`config.mk`:
```
export PLATFORM = asap7
export DESIGN_NAME = uart_mmio_responder
export DESIGN_NICKNAME = d
export VERILOG_FILES = /design/src/rtl/uart_mmio_responder.sv
export SDC_FILE = /design/constraint.sdc
export NUM_CORES = 1
export LEC_CHECK = 0
export CAP_MARGIN = 20
export CORE_UTILIZATION = 45
export CORNER = BC
export DETAILED_ROUTE_END_ITERATION = 8
export DONT_BUFFER_PORTS = 1
export PLACE_DENSITY_LB_ADDON = 0.3
export SYNTH_ARGS = -nofsm -noshare
export SYNTH_HDL_FRONTEND = slang
export SYNTH_SLANG_ARGS = --single-unit
```
`constraint.sdc`:
```
# times in ps, capacitances in fF
create_clock -name clk -period 360 [get_ports clk]
set_clock_uncertainty 15 [all_clocks]
set_input_delay 72 -clock clk [delete_from_list [all_inputs] [get_ports clk]]
set_output_delay 72 -clock clk [all_outputs]
set_load 1 [all_outputs]
```
`src/rtl/uart_mmio_responder.sv`:
```
// Memory-mapped responder between the LSU load/store port and a byte-level
// UART core. It holds TX/RX byte queues, status/control/baud registers and a
// registered level interrupt.
//
// Bus handshake: req is a one-cycle strobe. ack is a one-cycle pulse exactly
// one cycle after req. rdata is registered and is valid only while ack=1.
// All side effects (queue push/pop, W1C, register writes) commit on the clock
// edge that samples req.
module uart_mmio_responder #(
  parameter int          QDEPTH    = 4,
  parameter logic [15:0] BRD_RESET = 16'd5208
) (
  input  logic        clk,
  input  logic        rst,
  input  logic        req,
  input  logic        we,
  input  logic [4:0]  addr,
  input  logic [31:0] wdata,
  output logic [31:0] rdata,
  output logic        ack,
  output logic [7:0]  tx_byte,
  output logic        tx_push,
  input  logic        tx_full,
  input  logic        rx_avail,
  output logic        rx_get,
  input  logic [9:0]  rx_frame,
  output logic [15:0] brd,
  output logic        irq
);

  localparam int AW = $clog2(QDEPTH);
  localparam int PW = AW + 1;

  typedef enum logic [1:0] {TX_IDLE, TX_PUSH, TX_GAP} tx_state_e;
  typedef enum logic [1:0] {RX_IDLE, RX_GET, RX_CAP} rx_state_e;

  tx_state_e   tx_state_q, tx_state_d;
  rx_state_e   rx_state_q, rx_state_d;

  logic [7:0]  txq_mem_q [QDEPTH];
  logic [7:0]  txq_mem_d [QDEPTH];
  logic [7:0]  rxq_mem_q [QDEPTH];
  logic [7:0]  rxq_mem_d [QDEPTH];
  logic [PW-1:0] txq_wptr_q, txq_wptr_d, txq_rptr_q, txq_rptr_d;
  logic [PW-1:0] rxq_wptr_q, rxq_wptr_d, rxq_rptr_q, rxq_rptr_d;

  logic [4:0]  ctrl_q, ctrl_d;       // {ie_err, ie_tx, ie_rx, rx_en, tx_en}
  logic [15:0] brd_q, brd_d;
  logic [2:0]  sticky_q, sticky_d;   // {ferr, rxovf, txovf}
  logic [31:0] rdata_q, rdata_d;
  logic        ack_q, ack_d;
  logic [7:0]  tx_byte_q, tx_byte_d;
  logic        tx_push_q, tx_push_d;
  logic        rx_get_q, rx_get_d;
  logic        irq_q, irq_d;

  // Address bits [1:0] and upper store-data bits carry no meaning here.
  logic        unused_bits;
  assign unused_bits = ^{addr[1:0], wdata[31:16]};

  logic [2:0]  sel;
  logic        tx_wr, rx_rd, st_wr, baud_wr, ctrl_wr;
  logic        txq_empty, txq_full, rxq_empty, rxq_full;
  logic        tx_pop, txq_push, txovf_set;
  logic        rx_pop, frame_ok, rxq_push, ferr_set, rxovf_set;
  logic [7:0]  status;

  assign sel     = addr[4:2];
  assign tx_wr   = req &  we & (sel == 3'd0);
  assign rx_rd   = req & ~we & (sel == 3'd1);
  assign st_wr   = req &  we & (sel == 3'd2);
  assign baud_wr = req &  we & (sel == 3'd3);
  assign ctrl_wr = req &  we & (sel == 3'd4);

  // Pointer MSB differs and index bits match: the queue is full.
  assign txq_empty = (txq_wptr_q == txq_rptr_q);
  assign txq_full  = (txq_wptr_q[AW] != txq_rptr_q[AW]) &&
                     (txq_wptr_q[AW-1:0] == txq_rptr_q[AW-1:0]);
  assign rxq_empty = (rxq_wptr_q == rxq_rptr_q);
  assign rxq_full  = (rxq_wptr_q[AW] != rxq_rptr_q[AW]) &&
                     (rxq_wptr_q[AW-1:0] == rxq_rptr_q[AW-1:0]);

  // A pop in the same cycle frees a slot, so a push into a full queue is legal then.
  assign tx_pop    = (tx_state_q == TX_PUSH);
  assign txq_push  = tx_wr & (~txq_full | tx_pop);
  assign txovf_set = tx_wr & txq_full & ~tx_pop;

  assign rx_pop    = rx_rd & ~rxq_empty;
  assign frame_ok  = ~rx_frame[0] & rx_frame[9];
  assign rxq_push  = (rx_state_q == RX_CAP) & frame_ok & (~rxq_full | rx_pop);
  assign ferr_set  = (rx_state_q == RX_CAP) & ~frame_ok;
  assign rxovf_set = rx_avail & rxq_full & ctrl_q[1] & ~rx_pop;

  assign status = {(tx_state_q != TX_IDLE), sticky_q,
                   rxq_full, rxq_empty, txq_full, txq_empty};

  // Queue storage and pointers, plus register writes and sticky bits.
  always_comb begin
    txq_mem_d  = txq_mem_q;
    rxq_mem_d  = rxq_mem_q;
    txq_wptr_d = txq_wptr_q;
    txq_rptr_d = txq_rptr_q;
    rxq_wptr_d = rxq_wptr_q;
    rxq_rptr_d = rxq_rptr_q;
    if (txq_push) begin
      txq_mem_d[txq_wptr_q[AW-1:0]] = wdata[7:0];
      txq_wptr_d = txq_wptr_q + PW'(1);
    end
    if (tx_pop) txq_rptr_d = txq_rptr_q + PW'(1);
    if (rxq_push) begin
      rxq_mem_d[rxq_wptr_q[AW-1:0]] = rx_frame[8:1];
      rxq_wptr_d = rxq_wptr_q + PW'(1);
    end
    if (rx_pop) rxq_rptr_d = rxq_rptr_q + PW'(1);
    ctrl_d   = ctrl_wr ? wdata[4:0]  : ctrl_q;
    brd_d    = baud_wr ? wdata[15:0] : brd_q;
    // Set events win over a simultaneous write-one-to-clear.
    sticky_d = (sticky_q & ~(st_wr ? wdata[6:4] : 3'b000)) |
               {ferr_set, rxovf_set, txovf_set};
  end

  // Bus response: registered read data and a one-cycle ack.
  always_comb begin
    rdata_d = '0;
    ack_d   = req;
    if (req && !we) begin
      case (sel)
        3'd1:    if (!rxq_empty) rdata_d = {23'b0, 1'b1, rxq_mem_q[rxq_rptr_q[AW-1:0]]};
        3'd2:    rdata_d = {24'b0, status};
        3'd3:    rdata_d = {16'b0, brd_q};
        3'd4:    rdata_d = {27'b0, ctrl_q};
        default: rdata_d = '0;
      endcase
    end
  end

  // TX FSM next state: one push, then a gap cycle so tx_full can update.
  always_comb begin
    tx_state_d = tx_state_q;
    case (tx_state_q)
      TX_IDLE: if (ctrl_q[0] && !txq_empty && !tx_full) tx_state_d = TX_PUSH;
      TX_PUSH: tx_state_d = TX_GAP;
      TX_GAP:  tx_state_d = TX_IDLE;
      default: tx_state_d = TX_IDLE;
    endcase
  end

  // TX FSM outputs: strobe and byte registered alongside the PUSH state.
  always_comb begin
    tx_push_d = (tx_state_d == TX_PUSH);
    tx_byte_d = tx_push_d ? txq_mem_q[txq_rptr_q[AW-1:0]] : tx_byte_q;
  end

  // RX FSM next state: request a frame, capture it on the following cycle.
  always_comb begin
    rx_state_d = rx_state_q;
    case (rx_state_q)
      RX_IDLE: if (ctrl_q[1] && rx_avail && !rxq_full) rx_state_d = RX_GET;
      RX_GET:  rx_state_d = RX_CAP;
      RX_CAP:  rx_state_d = RX_IDLE;
      default: rx_state_d = RX_IDLE;
    endcase
  end

  // RX FSM outputs and the interrupt level, built from registered state.
  always_comb begin
    rx_get_d = (rx_state_d == RX_GET);
    irq_d    = (ctrl_q[2] & ~rxq_empty) | (ctrl_q[3] & txq_empty) |
               (ctrl_q[4] & (|sticky_q));
  end

  // Queue payload storage needs no reset; pointers define validity.
  always_ff @(posedge clk) begin
    txq_mem_q <= txq_mem_d;
    rxq_mem_q <= rxq_mem_d;
  end

  // State registers with synchronous active-low reset.
  always_ff @(posedge clk) begin
    if (!rst) begin
      tx_state_q <= TX_IDLE;
      rx_state_q <= RX_IDLE;
      txq_wptr_q <= '0;
      txq_rptr_q <= '0;
      rxq_wptr_q <= '0;
      rxq_rptr_q <= '0;
      ctrl_q     <= '0;
      brd_q      <= BRD_RESET;
      sticky_q   <= '0;
      rdata_q    <= '0;
      ack_q      <= 1'b0;
      tx_byte_q  <= '0;
      tx_push_q  <= 1'b0;
      rx_get_q   <= 1'b0;
      irq_q      <= 1'b0;
    end else begin
      tx_state_q <= tx_state_d;
      rx_state_q <= rx_state_d;
      txq_wptr_q <= txq_wptr_d;
      txq_rptr_q <= txq_rptr_d;
      rxq_wptr_q <= rxq_wptr_d;
      rxq_rptr_q <= rxq_rptr_d;
      ctrl_q     <= ctrl_d;
      brd_q      <= brd_d;
      sticky_q   <= sticky_d;
      rdata_q    <= rdata_d;
      ack_q      <= ack_d;
      tx_byte_q  <= tx_byte_d;
      tx_push_q  <= tx_push_d;
      rx_get_q   <= rx_get_d;
      irq_q      <= irq_d;
    end
  end

  assign rdata   = rdata_q;
  assign ack     = ack_q;
  assign tx_byte = tx_byte_q;
  assign tx_push = tx_push_q;
  assign rx_get  = rx_get_q;
  assign brd     = brd_q;
  assign irq     = irq_q;

endmodule

```
`asap7_excerpts/config.mk`:
```
# From asap7/config.mk (excerpt)
# The design's config.mk overrides what is set with ?=.
export DONT_USE_CELLS          = *x1p*_ASAP7* *xp*_ASAP7*
export DONT_USE_CELLS          += SDF* ICG*
export IO_PLACER_H             ?= M4
export IO_PLACER_V             ?= M5
export MIN_ROUTING_LAYER       ?= M2
export MIN_CLK_ROUTING_LAYER   ?= M4
export MAX_ROUTING_LAYER       ?= M7
```
`asap7_excerpts/tech.lef`:
```
# From asap7/lef/asap7_tech_1x_201209.lef (excerpt)
LAYER M2
  TYPE ROUTING ;
  DIRECTION HORIZONTAL ;
  WIDTH 0.018 ;
  PITCH 0.045 0.036 ;
END M2
LAYER M3
  TYPE ROUTING ;
  DIRECTION VERTICAL ;
  PITCH 0.036 ;
  WIDTH 0.018 ;
END M3
LAYER M4
  TYPE ROUTING ;
  DIRECTION HORIZONTAL ;
  PITCH 0.048 ;
  WIDTH 0.024 ;
END M4
LAYER M5
  TYPE ROUTING ;
  DIRECTION VERTICAL ;
  PITCH 0.048 ;
  WIDTH 0.024 ;
END M5
LAYER M6
  TYPE ROUTING ;
  DIRECTION HORIZONTAL ;
  PITCH 0.064 ;
  WIDTH 0.032 ;
END M6
LAYER M7
  TYPE ROUTING ;
  DIRECTION VERTICAL ;
  PITCH 0.064 ;
  WIDTH 0.032 ;
  TYPE ROUTING ;
  DIRECTION VERTICAL ;
END M7
# From asap7/lef/asap7sc7p5t_28_R_1x_220121a.lef (excerpt)
SITE asap7sc7p5t
  CLASS CORE ;
  SIZE 0.054 BY 0.270 ;
END asap7sc7p5t
```
`asap7_excerpts/setRC.tcl`:
```
# From asap7/setRC.tcl (excerpt)
# Resistance in kohm and capacitance in fF, per um of wire. Final timing uses extracted values instead.
set_layer_rc -layer M2 -resistance 4.62311E-02 -capacitance 1.84542E-01
set_layer_rc -layer M3 -resistance 3.63251E-02 -capacitance 1.53955E-01
set_layer_rc -layer M4 -resistance 2.03083E-02 -capacitance 1.89434E-01
set_layer_rc -layer M5 -resistance 1.93005E-02 -capacitance 1.71593E-01
set_layer_rc -layer M6 -resistance 1.18619E-02 -capacitance 1.76146E-01
set_layer_rc -layer M7 -resistance 1.25311E-02 -capacitance 1.47030E-01
set_wire_rc -signal -resistance 3.23151E-02 -capacitance 1.73323E-01
set_wire_rc -clock -resistance 5.13971E-02 -capacitance 1.44549E-01
```
`asap7_excerpts/cells.lib`:
```
/* An excerpt, not the whole library; the values are those that the flow read. Cells: for some kinds
   of gate, the type with the most total area after synthesis of the first run. Some cells of the
   worst setup path after synthesis of the first run are included. Delay tables are given for some
   arcs of that path, cut to the rows and columns near its slews and loads. Where several tables fit
   an arc's edges, the slowest sets its delay; tables that set no delay on this path are left out.
   Further tables are examples, with their first few index points only. Units and nominal
   conditions, the same in each file, are given once. Everything else is left out. */
/* asap7/lib/NLDM/asap7sc7p5t_AO_RVT_FF_nldm_211120.lib.gz */
library (asap7sc7p5t_AO_RVT_FF_nldm_211120) {
  delay_model : table_lookup;
  capacitive_load_unit (1,ff);
  leakage_power_unit : "1pW";
  time_unit : "1ps";
  voltage_unit : "1V";
  nom_temperature : 0;
  nom_voltage : 0.77;
  operating_conditions (PVT_0P77V_0C) {
    process : 1;
    temperature : 0;
    voltage : 0.77;
  }
  lu_table_template (delay_template_7x7_x1) {
    variable_1 : input_net_transition;
    variable_2 : total_output_net_capacitance;
  }
  cell (AO211x2_ASAP7_75t_R) {
    area : 0.23328;
    pin (Y) {
      direction : output;
      function : "(A1 * A2) + (B) + (C)";
      timing () {
        related_pin : "C";
        timing_sense : positive_unate;
        timing_type : combinational;
        when : "(A1 * !A2 * !B)";
        cell_fall (delay_template_7x7_x1) {
          index_1 ("20, 40");
          index_2 ("2.88, 5.76, 11.52");
          values ( \
            "22.6113, 26.7289, 33.9786", \
            "26.5362, 30.7553, 38.1883" \
          );
        }
      }
    }
    pin (A1) {
      direction : input;
      capacitance : 0.99904;
      rise_capacitance : 0.983469;
      fall_capacitance : 0.99904;
    }
    pin (A2) {
      direction : input;
      capacitance : 0.946684;
      rise_capacitance : 0.937693;
      fall_capacitance : 0.946684;
    }
    pin (B) {
      direction : input;
      capacitance : 0.903784;
      rise_capacitance : 0.888468;
      fall_capacitance : 0.903784;
    }
    pin (C) {
      direction : input;
      capacitance : 0.944065;
      rise_capacitance : 0.944065;
      fall_capacitance : 0.942056;
    }
  }
}
/* asap7/lib/NLDM/asap7sc7p5t_INVBUF_RVT_FF_nldm_220122.lib.gz */
library (asap7sc7p5t_INVBUF_RVT_FF_nldm_211120) {
  lu_table_template (delay_template_7x7_x1) {
    variable_1 : input_net_transition;
    variable_2 : total_output_net_capacitance;
  }
  cell (BUFx2_ASAP7_75t_R) {
    area : 0.0729;
    pin (Y) {
      direction : output;
      function : "A";
      timing () {
        related_pin : "A";
        timing_sense : positive_unate;
        timing_type : combinational;
        cell_fall (delay_template_7x7_x1) {
          index_1 ("10, 20, 40");
          index_2 ("5.76, 11.52");
          values ( \
            "21.0313, 27.9712", \
            "24.1683, 31.066", \
            "29.1814, 36.1697" \
          );
        }
      }
    }
    pin (A) {
      direction : input;
      capacitance : 0.577042;
      rise_capacitance : 0.577042;
      fall_capacitance : 0.576706;
    }
  }
  cell (INVx1_ASAP7_75t_R) {
    area : 0.04374;
    leakage_power () {
      value : 32.6162;
    }
    pin (Y) {
      direction : output;
      function : "!A";
    }
    pin (A) {
      direction : input;
      capacitance : 0.683716;
      rise_capacitance : 0.683678;
      fall_capacitance : 0.683716;
    }
  }
}
/* asap7/lib/NLDM/asap7sc7p5t_OA_RVT_FF_nldm_211120.lib.gz */
library (asap7sc7p5t_OA_RVT_FF_nldm_211120) {
  lu_table_template (delay_template_7x7_x1) {
    variable_1 : input_net_transition;
    variable_2 : total_output_net_capacitance;
  }
  cell (OA21x2_ASAP7_75t_R) {
    area : 0.10206;
    leakage_power () {
      value : 118.393;
    }
    pin (Y) {
      direction : output;
      function : "(A1 * B) + (A2 * B)";
      timing () {
        related_pin : "B";
        timing_sense : positive_unate;
        timing_type : combinational;
        when : "(A1 * !A2)";
        cell_rise (delay_template_7x7_x1) {
          index_1 ("10, 20, 40");
          index_2 ("1.44, 2.88");
          values ( \
            "17.1387, 19.688", \
            "18.9316, 21.4773", \
            "21.713, 24.3251" \
          );
        }
      }
    }
    pin (A1) {
      direction : input;
      capacitance : 0.618357;
      rise_capacitance : 0.61012;
      fall_capacitance : 0.618357;
    }
    pin (A2) {
      direction : input;
      capacitance : 0.64849;
      rise_capacitance : 0.64849;
      fall_capacitance : 0.648421;
    }
    pin (B) {
      direction : input;
      capacitance : 0.636321;
      rise_capacitance : 0.636321;
      fall_capacitance : 0.629252;
    }
  }
}
/* asap7/lib/NLDM/asap7sc7p5t_SIMPLE_RVT_FF_nldm_211120.lib.gz */
library (asap7sc7p5t_SIMPLE_RVT_FF_nldm_250407) {
  lu_table_template (delay_template_7x7) {
    variable_1 : input_net_transition;
    variable_2 : total_output_net_capacitance;
  }
  cell (NAND2x1_ASAP7_75t_R) {
    area : 0.08748;
    cell_leakage_power : 73.0228;
    leakage_power () {
      value : 73.0228;
    }
    pin (Y) {
      direction : output;
      function : "(!A) + (!B)";
      timing () {
        related_pin : "A";
        timing_sense : negative_unate;
        timing_type : combinational;
        cell_fall (delay_template_7x7) {
          index_1 ("5, 10, 20");
          index_2 ("2.88, 5.76, 11.52");
          values ( \
            "10.1039, 15.9125, 27.5107", \
            "11.166, 17.006, 28.6087", \
            "12.9468, 19.0134, 30.6546" \
          );
        }
      }
      timing () {
        related_pin : "B";
        timing_sense : negative_unate;
        timing_type : combinational;
        cell_rise (delay_template_7x7) {
          index_1 ("10, 20, 40");
          index_2 ("0.72, 1.44");
          values ( \
            "7.80387, 9.91639", \
            "10.0462, 12.84", \
            "13.3297, 16.99" \
          );
        }
      }
    }
    pin (A) {
      direction : input;
      capacitance : 1.07898;
      rise_capacitance : 1.07898;
      fall_capacitance : 1.04531;
    }
    pin (B) {
      direction : input;
      capacitance : 1.08055;
      rise_capacitance : 1.07894;
      fall_capacitance : 1.08055;
    }
  }
  cell (OR4x1_ASAP7_75t_R) {
    area : 0.10206;
    pin (Y) {
      direction : output;
      function : "(A) + (B) + (C) + (D)";
      timing () {
        related_pin : "D";
        timing_sense : positive_unate;
        timing_type : combinational;
        cell_fall (delay_template_7x7) {
          index_1 ("10, 20");
          index_2 ("1.44, 2.88, 5.76");
          values ( \
            "29.148, 33.85, 41.7729", \
            "30.6621, 35.3639, 43.2724" \
          );
        }
      }
    }
    pin (A) {
      direction : input;
      capacitance : 0.65693;
      rise_capacitance : 0.65693;
      fall_capacitance : 0.65538;
    }
    pin (B) {
      direction : input;
      capacitance : 0.613645;
      rise_capacitance : 0.602144;
      fall_capacitance : 0.613645;
    }
    pin (C) {
      direction : input;
      capacitance : 0.612334;
      rise_capacitance : 0.599666;
      fall_capacitance : 0.612334;
    }
    pin (D) {
      direction : input;
      capacitance : 0.630443;
      rise_capacitance : 0.61667;
      fall_capacitance : 0.630443;
    }
  }
}
/* asap7/lib/NLDM/asap7sc7p5t_SEQ_RVT_FF_nldm_220123.lib */
library (asap7sc7p5t_SEQ_RVT_FF_nldm_220123) {
  power_lut_template (passive_power_template_7x1) {
    variable_1 : input_transition_time;
  }
  cell (DFFHQNx1_ASAP7_75t_R) {
    area : 0.2916;
    leakage_power () {
      value : 150.698;
    }
    pin (QN) {
      direction : output;
      function : "IQN";
    }
    pin (CLK) {
      direction : input;
      capacitance : 0.52201;
      rise_capacitance : 0.517449;
      fall_capacitance : 0.52201;
      internal_power () {
        when : "(!D * !QN)";
        fall_power (passive_power_template_7x1) {
          index_1 ("5, 10");
          values ( \
            "0.729938, 0.724046" \
          );
        }
      }
    }
    pin (D) {
      direction : input;
      capacitance : 0.62135;
      rise_capacitance : 0.62135;
      fall_capacitance : 0.619256;
    }
    ff (IQN,IQNN) {
      clocked_on : "CLK";
      next_state : "!D";
    }
  }
}
```
=== Word-level counts from Yosys, hierarchy flattened ===
Index checks and enable logic that the tools add are counted.
W data, S select, Z words.

* Add/subtract/negate cells: 4
* Order comparisons: 6
* Equality and inequality tests: 15
* Muxes and demuxes: 19
* Bitwise gates (word level): 40
* Reductions and logical operators: 19

{| class="wikitable"
|+ Operators by type and width
! cell !! number
|-
| $pmux W32 S4 || 1
|-
| $bwmux W32 || 2
|-
| $mux W8 || 6
|-
| $bmux W8 S2 || 2
|-
| $demux W8 S2 || 2
|-
| $and A1 B1 Y1 || 21
|-
| $add A3 B1 Y3 const B || 4
|-
| $ge A3 B3 Y1 const B || 4
|-
| $not A2 Y3 || 4
|-
| $logic_and A1 B1 Y1 || 9
|-
| $mux W9 || 1
|-
| $eq A2 B1 Y1 const B || 4
|-
| $not A1 Y1 || 8
|-
| $pmux W2 S2 || 2
|-
| $eq A3 B2 Y1 const B || 2
|-
| $eq A3 B3 Y1 || 2
|-
| $lt A3 B1 Y1 const B || 2
|-
| $eq A2 B2 Y1 || 2
|-
| $logic_not A1 Y1 || 4
|-
| $logic_not A2 Y1 || 2
|-
| $mux W2 || 2
|-
| $or A1 B1 Y1 || 4
|-
| $and A3 B3 Y3 || 1
|-
| $eq A3 B1 Y1 const B || 1
|-
| 10 further kinds || 11
|}

* Flip-flop bits (word level): 148
* Bits of input ports: 53
* Output and inout bits: 60
* Word-level logic and storage cells: 126

=== Longest topological paths before layout ===
Gate-level depths: netlist of the first run.

* Word-level depth: 7
* Gate-level depth with buffers: 8
* Depth with buffers taken out: 5

=== Least setup slack after synthesis of the first run ===
Ideal clock, no wire load.

* Kind: input port to flip-flop
* Start point: input port req
* End point: register txq_mem_q[22] (netlist bit)
* Library setup time: 15.1 ps
* Arrival time: 204.7 ps
* Required time: 329.9 ps
* Setup slack: 125.3 ps
* Stages on the path: 6
* Buffers on the path: 1
* Cells stage by stage: NAND2x1 > OR4x1 > AO211x2 > BUFx2 > NAND2x1 > OA21x2

* Cells in the longest elaborated chain, start to end: 3

{| class="wikitable"
|+ Ends and longest elaborated chain
! item !! line !! text
|-
| start: declaration || 15 || <nowiki>input logic req,</nowiki>
|-
| $and A1 B1 Y1 (2 in a row) || 69 || <nowiki>assign tx_wr = req & we & (sel == 3'd0);</nowiki>
|-
| $and A1 B1 Y1 || 85 || <nowiki>assign txq_push = tx_wr & (~txq_full | tx_pop);</nowiki>
|-
| end signal: assignment || 174 || <nowiki>txq_mem_q <= txq_mem_d;</nowiki>
|-
| end: declaration || 40 || <nowiki>logic [7:0] txq_mem_q [QDEPTH];</nowiki>
|}

No other way between the ends.
A chain may end at the register's enable or synchronous reset.

=== Worst setup path after layout of the first run ===
* Start point: register txq_rptr_q[0]
* End point: register tx_byte_q[6], in the netlist tx_byte[6]

* Cells in the longest elaborated chain, start to end: 7
* Elaborated cells between the ends (all ways): 11
* Those cells by class: eq/ne (2); mux (5); bitwise (1); reduce/logical (3)

{| class="wikitable"
|+ Ends and longest elaborated chain
! item !! line !! text
|-
| start: declaration || 44 || <nowiki>logic [PW-1:0] txq_wptr_q, txq_wptr_d, txq_rptr_q, txq_rptr_d;</nowiki>
|-
| start signal: assignment || 200 || <nowiki>txq_rptr_q <= txq_rptr_d;</nowiki>
|-
| $eq A3 B3 Y1 || 76 || <nowiki>assign txq_empty = (txq_wptr_q == txq_rptr_q);</nowiki>
|-
| $logic_not A1 Y1 || 141 || <nowiki>TX_IDLE: if (ctrl_q[0] && !txq_empty && !tx_full) tx_state_d = TX_PUSH;</nowiki>
|-
| $logic_and A1 B1 Y1 (2 in a row) || 141 ||
|-
| $mux W2 || 141 ||
|-
| $pmux W2 S2 || 140 || <nowiki>case (tx_state_q)</nowiki>
|-
| $eq A2 B1 Y1 || 150 || <nowiki>tx_push_d = (tx_state_d == TX_PUSH);</nowiki>
|-
| end signal: assignment || 208 || <nowiki>tx_byte_q <= tx_byte_d;</nowiki>
|-
| end: declaration || 52 || <nowiki>logic [7:0] tx_byte_q, tx_byte_d;</nowiki>
|}

Parallel ways exist; a longest one is shown, timed or not. The select of a mux whose other input is x is not followed.

=== Use of the excerpt's cells after synthesis of the first run ===
{| class="wikitable"
|+ Instances and area
! cell !! number !! total area (µm²)
|-
| DFFHQNx1 || 130 || 37.908
|-
| NAND2x1 || 125 || 10.935
|-
| OA21x2 || 82 || 8.369
|-
| INVx1 || 96 || 4.199
|-
| BUFx2 || 36 || 2.624
|-
| AO211x2 || 6 || 1.400
|-
| OR4x1 || 4 || 0.408
|-
| other types (26) || 193 || 21.608
|-
| total || 672 || 87.451
|}

=== Cell delays on the worst setup path before layout of the first run ===
Ideal clock, no wire load.

* Kind: input port to flip-flop
* Arrival at the input port: 72.0 ps

{| class="wikitable"
|+ Arcs
! cell !! arc !! edges !! input transition (ps) !! load capacitance (fF) !! cell delay (ps)
|-
| NAND2x1 || A->Y || rise->fall || 0.0 || 2.92 || 9.1
|-
| OR4x1 || D->Y || fall->fall || 15.3 || 4.98 || 40.4
|-
| AO211x2 || C->Y || fall->fall || 30.6 || 7.06 || 30.5
|-
| BUFx2 || A->Y || fall->fall || 21.8 || 7.35 || 26.5
|-
| NAND2x1 || B->Y || fall->rise || 21.3 || 0.64 || 9.9
|-
| OA21x2 || B->Y || rise->rise || 12.5 || 0.62 || 16.1
|}

* Arrival time: 204.7 ps
* Required time: 329.9 ps
* Setup slack: 125.3 ps

==> results of run 1 <==
[through the flow]
stage | cell area [µm²] | hold WS, ps | setup WS [ps] | instances | util, %
final | 95.0 | 3.80 | 101 | 797 | 49.7
after global routing | 95.0 | 0.143 | 93.2 | 797 | 49.7
after CTS | 94.6 | 0.0460 | 99.9 | 791 | 49.5
after detailed placement | 86.7 | 24.3 | 77.6 | 741 | 45.4
after global placement | 86.7 | 24.3 | 76.4 | 741 | 45.4
after floorplan | 88.1 | 22.6 | 125 | 687 | -
[state kept, by name, summed over array words and instances, names as in the netlist]
| signal | flops |
|---|---|
| ack | 1 |
| brd | 16 |
| ctrl_q | 5 |
| irq | 1 |
| rdata | 16 |
| rx_state_q | 2 |
| rxq_mem_q | 32 |
| rxq_rptr_q | 3 |
| rxq_wptr_q | 3 |
| sticky_q | 3 |
| tx_byte | 8 |
| tx_state_q | 2 |
| txq_mem_q | 32 |
| txq_rptr_q | 3 |
| txq_wptr_q | 3 |
[logic make-up after synthesis]
kind of cell    synth area share [%]
buf+inv                         10.2
xor+xnor                        2.95
flops                           43.3
compound gates                  23.0
other cells                   0.0500
simple gates                    20.4
[what timing repair did]
| item | in CTS | in global routing |
|---|---|---|
| endpoints found under the hold margin | 68 | 6 |
| endpoints found under the setup margin | 0 | 0 |
| hold buffers | 18 | 6 |
[report_power, final]
part           internal [µW]  leakage, µW  switching, µW
clock network            453      0.00605            256
registers                571       0.0190           15.6
logic                   49.0       0.0377           32.6
total                   1070       0.0628            304
[routing by layer]
layer  wire length, µm  global-route usage (%)  vias up  part of all wire, %
M7                   0                       0        -                    0
M4                 147                    3.66       74                  9.0
M5                  72                    2.64        0                  4.4
M3                 784                    16.1      246                   48
M6                   0                       0        0                    0
M1                   -                       -     2201                    -
M2                 638                    17.1     3020                   39
[worst paths after layout]
check,from,to,slack (ps),cells past startpoint
worst max register to register,txq_rptr_q[0]$_SDFFE_PN0P_,tx_byte[6]$_SDFFE_PN0P_,101,5
worst max-delay path,txq_rptr_q[0]$_SDFFE_PN0P_,tx_byte[6]$_SDFFE_PN0P_,101,5
worst min-delay path,wdata[8],brd[8]$_SDFFE_PN0P_,4,1
worst min register to register,rx_state_q[0]$_SDFF_PN0_,rx_state_q[0]$_SDFF_PN0_,25,1
[synth_stat cells]
library cell	count	area share, %
OA222x2_ASAP7_75t_R	1	0.20
AO21x1_ASAP7_75t_R	12	1.2
INVx1_ASAP7_75t_R	96	4.8
DFFHQNx1_ASAP7_75t_R	130	43
OAI22x1_ASAP7_75t_R	2	0.33
AO211x2_ASAP7_75t_R	6	1.6
NOR2x1_ASAP7_75t_R	5	0.50
AOI21x1_ASAP7_75t_R	3	0.40
INVx2_ASAP7_75t_R	1	0.067
XNOR2x1_ASAP7_75t_R	1	0.20
BUFx12f_ASAP7_75t_R	1	0.30
AND4x1_ASAP7_75t_R	2	0.23
NAND2x1_ASAP7_75t_R	125	13
OA21x2_ASAP7_75t_R	82	9.6
OAI21x1_ASAP7_75t_R	3	0.40
XOR2x2_ASAP7_75t_R	6	1.1
AND3x4_ASAP7_75t_R	2	0.47
AND2x2_ASAP7_75t_R	13	1.3
XNOR2x2_ASAP7_75t_R	9	1.7
AO22x1_ASAP7_75t_R	8	1.2
AND3x1_ASAP7_75t_R	19	1.9
OA211x2_ASAP7_75t_R	58	7.7
OR2x2_ASAP7_75t_R	11	1.1
OR3x1_ASAP7_75t_R	14	1.4
BUFx4f_ASAP7_75t_R	1	0.13
BUFx2_ASAP7_75t_R	36	3.0
BUFx3_ASAP7_75t_R	3	0.30
TIELOx1_ASAP7_75t_R	1	0.050
OR5x1_ASAP7_75t_R	4	0.53
OR4x1_ASAP7_75t_R	4	0.47
BUFx6f_ASAP7_75t_R	9	1.5
INVx4_ASAP7_75t_R	1	0.10
AO32x1_ASAP7_75t_R	3	0.40
[cell type report]
cell class,count,area [µm²],area share [%]
Clock inverter,8,1.08,1.14
Clock buffer,24,5.50,5.79
Tap cell,102,2.97,3.13
Sequential cell,130,37.9,39.9
Inverter,98,4.34,4.57
Timing Repair Buffer,26,1.92,2.03
Tie cell,16,0.700,0.737
Multi-Input combinational cell,393,40.6,42.7
[worst reg2reg max path: stages, from the launching register on]
cell and delay (ps):
DFFHQNx1_ASAP7_75t_R 63, XNOR2x2_ASAP7_75t_R 38, AND3x1_ASAP7_75t_R 13, OR5x1_ASAP7_75t_R 58
INVx1_ASAP7_75t_R 36, OA211x2_ASAP7_75t_R 27
==> impl_summary.md, run 1 <==
Global routing
The number of global-route vias before repair is 5164. Across every metal layer, demand over resource in global routing totals 8.09%. The maximum number of pins on one net before global-route repair is 42. The wire length of the first global-routing pass is 2530 µm.

The residual overflow from global routing is 0.

Power
In this run the static leakage power is 0.0628 µW. The total power is 1380 µW. In this run the power density over the cells is 14500 mW/mm².

The maximum ir drop on the vdd rail is 4380 µV.

Critical path
The sort of element at the end of the critical path is a register. The critical path goes through XNOR2x2 > AND3x1 > OR5x1 > INVx1 > OA211x2. The largest incremental delay on the critical path is 63 ps. The required time at the worst-slack endpoint is 398 ps. Among cell families on the critical path, the largest total delay comes from simple AND/OR/NAND/NOR gates. The setup path with the least slack is of type register to register.

The worst setup path is launched from a register. The slowest stage of the critical path is the DFFHQNx1_ASAP7_75t_R cell. The data arrival time of the critical path is 297 ps.

The number of buffers and inverters on the critical path is 1. The highest net fanout along the worst path is 12.

Timing
The number of setup violations in the final report is 0. The remaining max-slew budget at the tightest pin is 62.2%. Based on the critical path, the design can be clocked at up to 3.86 GHz. The number of pins with negative max-slew slack in the final report was 0. Setup repair after global routing left no endpoint under its margin. The pin slew with the least headroom to its limit is 121 ps.

The time the worst path needs with I/O delays and setup is 259 ps. The final-report hold violation count is 0. The part of the cycle the worst path needs is 72.0%. For the final routed database, the setup TNS stands at 0 ps.

Placement
The global placer's final weighted congestion is 0.541. The detailed placer's ending HPWL is 1140 µm. Port buffering added 0 buffers.

Synth
The share of synthesized area occupied by flip-flops and latches is 43.3%. The synthesized area is 87.5 µm². The total of flip-flops plus latches after synthesis is 130.

The number of warning messages in the yosys log is 1. The average instance area after synthesis is 0.130 µm². Synthesis produced a netlist whose cell count is 672. The synthesized netlist contains 33 unique library cells.

Final layout
The fraction of final layout cells with drive strength greater than 1 is 35.7%. The number of antenna diodes in the final layout is 0. The library cell used most frequently in the layout, excluding fill and tap cells, is DFFHQNx1_ASAP7_75t_R. The fill cell total of the finished layout is 963. The post-layout net count is 735.

In the layout the commonest cells are DFFHQNx1_ASAP7_75t_R, NAND2x1_ASAP7_75t_R, INVx1_ASAP7_75t_R, OA21x2_ASAP7_75t_R, OA211x2_ASAP7_75t_R. Compared with the post-synthesis result, the final layout area differs by 8.64%.

Die
The starting density of the core is 45.8%. During I/O placement, the number of pins put on the boundary was 113. The die boundary width is 15.9 µm. The die outline area is 254 µm². Row generation in the floorplan step produced 51 rows. The height of the chip is 15.9 µm.

After floorplanning, the core was sized to cover 191 µm².

Clock tree
The clock reaches the later pin of the worst-skew pair after 62 ps. In this run the deepest clock path goes through 2 buffers. The number of setup buffers added after CTS is 0.

The clock net in this run drives a total of 130 sinks. The clock root buffer master is BUFx4_ASAP7_75t_R. TritonCTS built the clock tree. Post-CTS repair changed the size of 0 cells.

The clock edge transition at the registers on the reported setup and hold paths is 12 ps. In this run, CTS created clock tree buffers numbering 17. The H-tree was split into 4 levels.

Drt
The total vias in the final route is 5541. The first TritonRoute pass finished after 5 iterations. The number of nets still failing antenna checks after routing is 0. The wire length per cell is 2.06 µm. The sum of routed wire length over all layers is 1640 µm.

For this run, design rule violations remaining after detail routing come to 0. The via density per instance is 6.95. After the first detailed-routing iteration, the DRC count stood at 35.

Outcome
The flow ran to the end, and the final reports show no timing, DRC or antenna violations.

Worst hold path
The worst hold path belongs to the class input port to register.

Job
Max-cap violations in this run came to 0.
Power figures use the tool's default switching activity.
==> inputs of run 2 (changes only) <==
Settings changed: ABC_AREA from default to 1.
Clock period 360 ps to 270 ps, I/O delays scaled along.
==> run 2 against run 1 <==
  * Total power rose by 35%
  * Critical endpoint is now rxq_mem_q[10]$_DFFE_PP_
  * Critical path type unchanged
  * Global-route usage is 0.28 points higher
  * Largest cell class unchanged
  * Cell area up 22%
  * Non-clock buffer count up 44
  * Highest routed layer unchanged
==> impl_summary.md, run 2 <==
Outcome
The flow ran to the end, and the final reports show no timing, DRC or antenna violations.

Synth
The total of flip-flops plus latches after synthesis is 130. The number of library cell types mapped by synthesis is 30. Synthesis handed over a netlist of 844 instances. The post-synthesis cell type with the largest combined area is DFFHQNx1_ASAP7_75t_R. Sorting the synthesized cells by area gives the leading types as DFFHQNx1_ASAP7_75t_R, NAND3x1_ASAP7_75t_R, NAND2x1_ASAP7_75t_R. The synthesized area is 105 µm². INVx1_ASAP7_75t_R is the most common cell in the netlist.

Summed over its instances, the top area cell type makes up 36.0% of the synthesized netlist area. Counting flops with an async set or reset pin after synthesis yields a share of 0%. The commonest register cell after synthesis is DFFHQNx1_ASAP7_75t_R. For this run, the number of Yosys warnings is 1. The share of synthesized area occupied by flip-flops and latches is 36.0%. The average instance area after synthesis is 0.125 µm². By count the netlist is led by INVx1_ASAP7_75t_R, DFFHQNx1_ASAP7_75t_R, NAND2x1_ASAP7_75t_R, AO21x1_ASAP7_75t_R, OAI21x1_ASAP7_75t_R.

Clock tree
The total clock sinks is 130. The number of post-CTS setup repair buffers is 0. The number of buffers created by CTS is 17.

TritonCTS built the clock tree. The clock root buffer master is BUFx4_ASAP7_75t_R. Clock-pin slew was measured on the worst setup and hold paths at 12 ps. The maximum buffer depth of the clock tree is 2. The clock reaches the later pin of the worst-skew pair after 63 ps.

The H-tree depth reported by CTS is 4.

Critical path
The gate family responsible for the most delay along the worst path is flip-flops. The slowest stage of the critical path belongs to the cell DFFHQNx1_ASAP7_75t_R. Walking the worst path, the cells encountered are XOR2x1 > NOR3x1 > AOI21x1 > BUFx6f > NAND3x1 > BUFx2 > NAND2x1. The required time at the worst-slack endpoint is 313 ps. The largest incremental delay on the critical path is 58 ps.

Along the worst path, the maximum fanout reaches 35. The sort of element at the end of the critical path is a register. The worst reg2reg path depth is 7.

For the worst setup path, the data arrival time is 293 ps. The depth of the critical timing path with buffers and inverters included is 7. The critical path in this run is classified as register to register. The number of buffer and inverter stages on the critical path is 2.

The setup check on the worst reg-to-reg path leaves a slack of 20 ps. The kind of start point of the critical path is a register.

Die
The row count is 56. The top-level port count is 113. Measured along the y axis, the die boundary spans 17.3 µm. For this configuration, the core starts out at a cell density of 45.8%. The die outline area is 299 µm². In this run the standard cell core region covers 230 µm². From left edge to right edge, the die measures 17.3 µm.

Final layout
The largest registers in the layout are rxq_mem_q x32, txq_mem_q x32. In the final layout, flip-flops and latches occupy 37.9 µm². The signed area change from the synthesized netlist to the final layout is 9.82%.

Of the cells placed in the final design, the portion with a size suffix greater than 1 is 21.4%. The end-of-flow core utilization is 50.3%. The finished cells cover 116 µm². Leaving out fill and tap cells, the most frequent cell in the layout is INVx1_ASAP7_75t_R. The multi-input gate area in the final layout is 54.4 µm².

The number of antenna cells inserted is 0. Fill cells in the final layout number 1172. In the layout the commonest cells are INVx1_ASAP7_75t_R, DFFHQNx1_ASAP7_75t_R, NAND2x1_ASAP7_75t_R, AO21x1_ASAP7_75t_R, OAI21x1_ASAP7_75t_R.

At the end of the flow, the number of nets in the layout was 932.

Timing
Static timing analysis puts the maximum clock frequency at 4.00 GHz. The time the worst path needs with I/O delays and setup is 250 ps. The remaining max-slew budget at the tightest pin is 56.7%. Setup violations remaining at the end of the flow were counted as 0. Setup repair after global routing left no endpoint under its margin.

The final-report hold violation count was 0. In the final timing run, aggregate negative setup slack is 0 ps. At the pin with the least slew margin, the transition time is 138 ps.

The number of pins with negative max-slew slack in the final report is 0. The part of the cycle the worst path needs is 92.5%.

Global routing
The first global-routing pass estimated 3150 µm of wire. Entering global routing, the biggest net connects 36 pins. The number of global-route vias before repair is 5926. Global routing finished with a remaining overflow of 0. The aggregate global-route resource usage is 8.36%.

Placement
Detailed placement finished with a half-perimeter wire length of 1400 µm. The count of buffers added on input and output ports is 0. The congestion estimate from routability-driven global placement came to 0.546. Once placement finished, the instance area stood at 105 µm².

Power
IR analysis of the VDD net gives a maximum drop of 6200 µV. For this design the ratio of total power to cell area is 16100 mW/mm². Summed over all nets, the switching power comes to 430 µW. The combinational power share is 7.3%. The clock network accounts for 51.7% of the total power. The static leakage power is 0.0730 µW. The switching power as a share of total power is 23.2%.

The register share of total power is 41.0%. The internal power is 1430 µW.

Drt
Wires add up to 2030 µm. The number of nets still failing antenna checks after routing is 0. For this block, the via count after detailed routing is 6568. The remaining design rule violation count is 0. Before antenna repair, the detailed router went through 3 iterations. The wire length per cell is 2.02 µm. In the routed layout, each cell is associated on average with a via count of 6.54.

For this block, the initial DRC count from the detailed router was 68.

Worst hold path
In this run the worst hold path is classified as input port to register. The number of cells on the worst hold path is 3.

Job
Max-cap violations in this run came to 0.
## run 2: cell count changes in the layout (fill, tap and decap cells not counted), sizes merged, moves of 8 or more
cell	change
NOR2	+42
OA21	-55
OR3	-13
OR2	-11
BUF	+43
AND3	-8
OAI21	+66
INV	+60
NAND3	+66
AO21	+60
AOI22	+11
OA211	-54
AOI21	+20
XNOR2	-8
## run 2: worst min-delay path, cell delays in order
cell	delay (ps)
BUFx2_ASAP7_75t_R	11
OA21x2_ASAP7_75t_R	15
OA21x2_ASAP7_75t_R	11
## run 2: cell type report
cell class	count	share of cell area, %
flip-flops and latches	130	32.8
clock inverters	9	1.10
clock buffers	23	4.83
well taps	112	2.82
tie cells	16	0.605
multi-input cells	486	47.0
inverters	158	6.06
repair buffers	70	4.81
## run 2: metrics by stage
step	setup WS (ps)	power, µW	hold slack (ps)	cells
4_1_cts	46.8	1860	0.247	994
6_report	20.2	1860	3.32	1004
5_1_grt	26.2	1900	0.156	1004
3_3_place_gp	46.5	890	21.3	918
2_1_floorplan	58.9	903	21.1	859
3_5_place_dp	45.6	890	21.7	918
## run 2: cells by family after synthesis
family / share of synthesized area, %
compound gates: 21.5
flops: 36.0
simple gates: 28.5
xor+xnor: 1.70
buf+inv: 12.3
other cells: 0.0415
## run 2: power by group through the flow
stage	Clock, µW	Combinational (µW)	Sequential (µW)
6_report	961	136	761
5_1_grt	993	143	761
4_1_cts	968	133	762
3_5_place_dp	0	106	784
3_3_place_gp	0	105	784
2_1_floorplan	0	119	783
## run 2: final timing paths
| check | start | to |
|---|---|---|
| worst max-delay path | rxq_wptr_q[0]$_SDFFE_PN0P_ | rxq_mem_q[10]$_DFFE_PP_ |
| worst min-delay path | wdata[13] | brd[13]$_SDFFE_PN0P_ |
| worst max register to register | rxq_wptr_q[0]$_SDFFE_PN0P_ | rxq_mem_q[10]$_DFFE_PP_ |
| worst min register to register | brd[13]$_SDFFE_PN0P_ | rdata[13]$_SDFF_PN0_ |
## run 2: metal layers
metal / vias up / GRT usage [%] / wire length [µm]
M1: 2683 / - / -
M2: 3542 / 21.4 / 886
M3: 296 / 14.7 / 907
M4: 47 / 3.01 / 187
M5: 0 / 2.02 / 47
M6: 0 / 0 / 0
M7: - / 0 / 0
## run 2: timing repair
item	CTS	global route
endpoints found under the hold margin	97	14
hold buffers	44	10
gates resized for setup	0	0
==> inputs of run 3 (changes only) <==
Settings changed: CTS_BUF_LIST from default to BUFx8_ASAP7_75t_R.
==> run 3 against run 2 <==
  * Combinational power shrank 8%
  * First-iteration DRC count is 19% lower
  * Global-route usage about the same
  * Critical endpoint is now rxq_mem_q[26]$_DFFE_PP_
  * Sequential share of layout area grew 1.3 points
  * Die area stayed put
  * Wire length is 1.1% lower
  * Largest power group is now registers
  * Flip-flop and latch count unchanged
  * Worst hold slack improved by 0.35 ps
  * Setup slack improved by 15 ps
  * Non-clock buffer count decreased by 33
  * Cell count down 3.3%
==> impl_summary.md, run 3 (synthesized netlist as in run 2, its figures left out) <==
Timing
For the pin with the worst max-slew slack, the measured transition is 123 ps. The top achievable clock speed is 4.26 GHz. The remaining max-slew budget at the tightest pin is 61.6%. The time the worst path needs with I/O delays and setup is 235 ps. The final-report hold violation count was 0. In the finished design, the share of the clock period the worst path needs comes to 87.0%. Summed over all failing endpoints, the final setup total negative slack is 0 ps. Setup violations remaining at the end of the flow were counted as 0. Setup repair after global routing left no endpoint under its margin. The number of pins with negative max-slew slack in the final report is 0. The minimum setup slack in the final design is 35.0 ps.

Global routing
The number of global-route vias before repair is 5818. The wire length of the first global-routing pass is 3120 µm. The residual overflow from global routing is 0.

Entering global routing, the biggest net connects 36 pins. Global routing consumed, over all layers together, 8.34% of the routing resources.

Critical path
The required time at the worst-slack endpoint is 293 ps. The minimum setup slack among reg-to-reg paths is 35 ps. In this run the worst setup path begins at rxq_wptr_q[0]$_SDFFE_PN0P_.

For this run, the slowest stage of the critical path takes 60 ps. The worst reg2reg path depth is 6. The data arrival time of the critical path is 258 ps. The terminus of the critical flop-to-flop path is rxq_mem_q[26]$_DFFE_PP_. In this run the worst path has a maximum fanout of 35. The gate family responsible for the most delay along the worst path is flip-flops.

The highest-delay cell along the critical path is DFFHQNx1_ASAP7_75t_R. The signal on the critical path passes through XOR2x1 > NOR3x1 > AOI21x1 > BUFx6f > NAND3x1 > NAND2x2. STA classifies the critical path startpoint as a register. The sort of element at the end of the critical path is a register. Together, buffers and inverters on the worst path number 1. The startpoint of the lowest-slack register-to-register path is rxq_wptr_q[0]$_SDFFE_PN0P_. The worst setup path is of the register to register kind.

Placement
The count of buffers added on input and output ports is 0. The global placer's final weighted congestion is 0.546. At the placement stage, the worst setup path has a slack of 45.6 ps. Once detailed placement completed, the half-perimeter wirelength came to 1400 µm. The placed instances occupy a cell area of 105 µm².

Final layout
Leaving out fill and tap cells, the most frequent cells in the layout are INVx1_ASAP7_75t_R, DFFHQNx1_ASAP7_75t_R, NAND2x1_ASAP7_75t_R, AO21x1_ASAP7_75t_R, OAI21x1_ASAP7_75t_R. The multi-input gate area in the final layout is 54.4 µm². In the final layout, flip-flops and latches occupy 37.9 µm². From synthesis to final layout, the design area changed by 5.51%.

The finished cells cover 111 µm². 0 antenna diodes ended up in the layout. The end-of-flow core utilization is 48.3%. The largest registers in the layout are rxq_mem_q x32, txq_mem_q x32.

In the final layout, the share of cells above drive strength 1 is 18.4%. The fill cell total of the finished layout is 1185. After the last flow step, the layout net total stands at 899. The library cell used most frequently in the layout, excluding fill and tap cells, is INVx1_ASAP7_75t_R.

Die
In this run the core area contains 56 standard-cell rows. The die outline area is 299 µm². The die boundary width is 17.3 µm. Once the floorplan was initialized, standard cells occupied 45.8% of the core. The core region is 230 µm². The height of the chip is 17.3 µm. For this design the top-level I/O count stands at 113.

Clock tree
In this run, CTS created clock tree buffers numbering 17. The clock latency on the worst-skew pair is 49 ps. The TritonCTS clock tree is built. The clock root buffer master is BUFx8_ASAP7_75t_R. The number of post-CTS setup repair buffers is 0. Clock-pin slew was measured on the worst setup and hold paths at 13 ps. Counting along the longest clock path gives a buffer depth of 2.

The H-tree depth reported by CTS is 4. CTS saw 130 sinks.

Drt
After detailed routing, the M3 layer carries 866 µm of wire. After detailed routing, the number of remaining DRC violations is 0. The number of nets still failing antenna checks after routing is 0. The routed wire length on M4 is 205 µm. The routed layout has 6437 vias.

The via density per instance is 6.63. The detailed router put a total of 883 µm of wire on M2. The sum of routed wire length over all layers is 2010 µm. After detailed routing, the average wire length per cell comes to 2.07 µm.

The number of DRC markers after the initial detailed-route iteration is 55. The number of detailed-route iterations in the first pass is 4.

Outcome
The flow ran to the end, and the final reports show no timing, DRC or antenna violations.

Power
The maximum ir drop on the vdd rail is 5020 µV. Power spread over the standard cell area amounts to 13800 mW/mm². For this design the static power due to leakage is 0.0686 µW.

Total power for the finished layout comes to 1530 µW.

Job
The tool flagged a number of max-cap violations equal to 0.

Worst hold path
The endpoint of the worst hold-timing path is brd[14]$_SDFFE_PN0P_. The tightest min-delay check is of the input port to register type. The startpoint of the most critical hold path is wdata[14].

The number of cells on the worst hold path is 2.
[run 3: changes by cell type in the layout (fill, tap and decap cells not counted)]
cell,previous run,this run
BUFx2_ASAP7_75t_R,54,21
INVx2_ASAP7_75t_R,7,9
BUFx4_ASAP7_75t_R,1,0
BUFx24_ASAP7_75t_R,4,0
BUFx8_ASAP7_75t_R,0,17
INVx4_ASAP7_75t_R,0,4
BUFx10_ASAP7_75t_R,16,0
BUFx12_ASAP7_75t_R,2,0
[run 3: layer usage]
metal  GRT usage (%)  part of all wire (%)  vias to the layer above
M4              3.45                    10                       52
M3              14.0                    43                      279
M5              2.26                   2.5                        0
M2              21.5                    44                     3489
M7                 0                     0                        -
M6                 0                     0                        0
M1                 -                     -                     2617
[run 3: cell type report]
type,count,area share (%)
multi-input combinational,486,48.9
clock buffer,17,2.68
tap,112,2.94
sequential,130,34.1
timing repair buffer,37,2.85
tie,16,0.630
inverter,158,6.31
clock inverter,15,1.56
[run 3: timing repair]
item	4_1_cts	5_1_grt
hold buffers	21	0
hold endpoints to repair	79	0
resized for setup	0	0
[run 3: worst register-to-register path, delay by kind of cell, from the launching register on]
family          cells  stage delay, ps
compound gates      1              14
xor+xnor            1              27
buf+inv             1              24
flops               1              60
simple gates        3              86
[run 3: per-stage QoR]
stage | cells | hold WS, ps
floorplan | 859 | 21.1
global placement | 918 | 21.3
detailed placement | 918 | 21.7
CTS | 971 | 1.16
global route | 971 | 0.952
finish | 971 | 3.67
[run 3: worst max-delay path by stage]
| stage | slack, ps | end | depth (start not counted) |
|---|---|---|---|
| after floorplan | 59 | rxq_mem_q[24]$_DFFE_PP_ | 8 |
| after global placement | 46 | txq_rptr_q[2]$_SDFFE_PN0P_ | 5 |
| after detailed placement | 46 | txq_rptr_q[2]$_SDFFE_PN0P_ | 5 |
| after CTS | 47 | txq_rptr_q[2]$_SDFFE_PN0P_ | 5 |
| after global routing | 31 | txq_mem_q[15]$_DFFE_PP_ | 7 |
| final | 35 | rxq_mem_q[26]$_DFFE_PP_ | 6 |
[run 3: report_power, final]
part | total [µW] | internal, µW | switching (µW)
Clock | 646 | 318 | 328
Combinational | 125 | 50.9 | 74.0
Sequential | 761 | 752 | 8.95
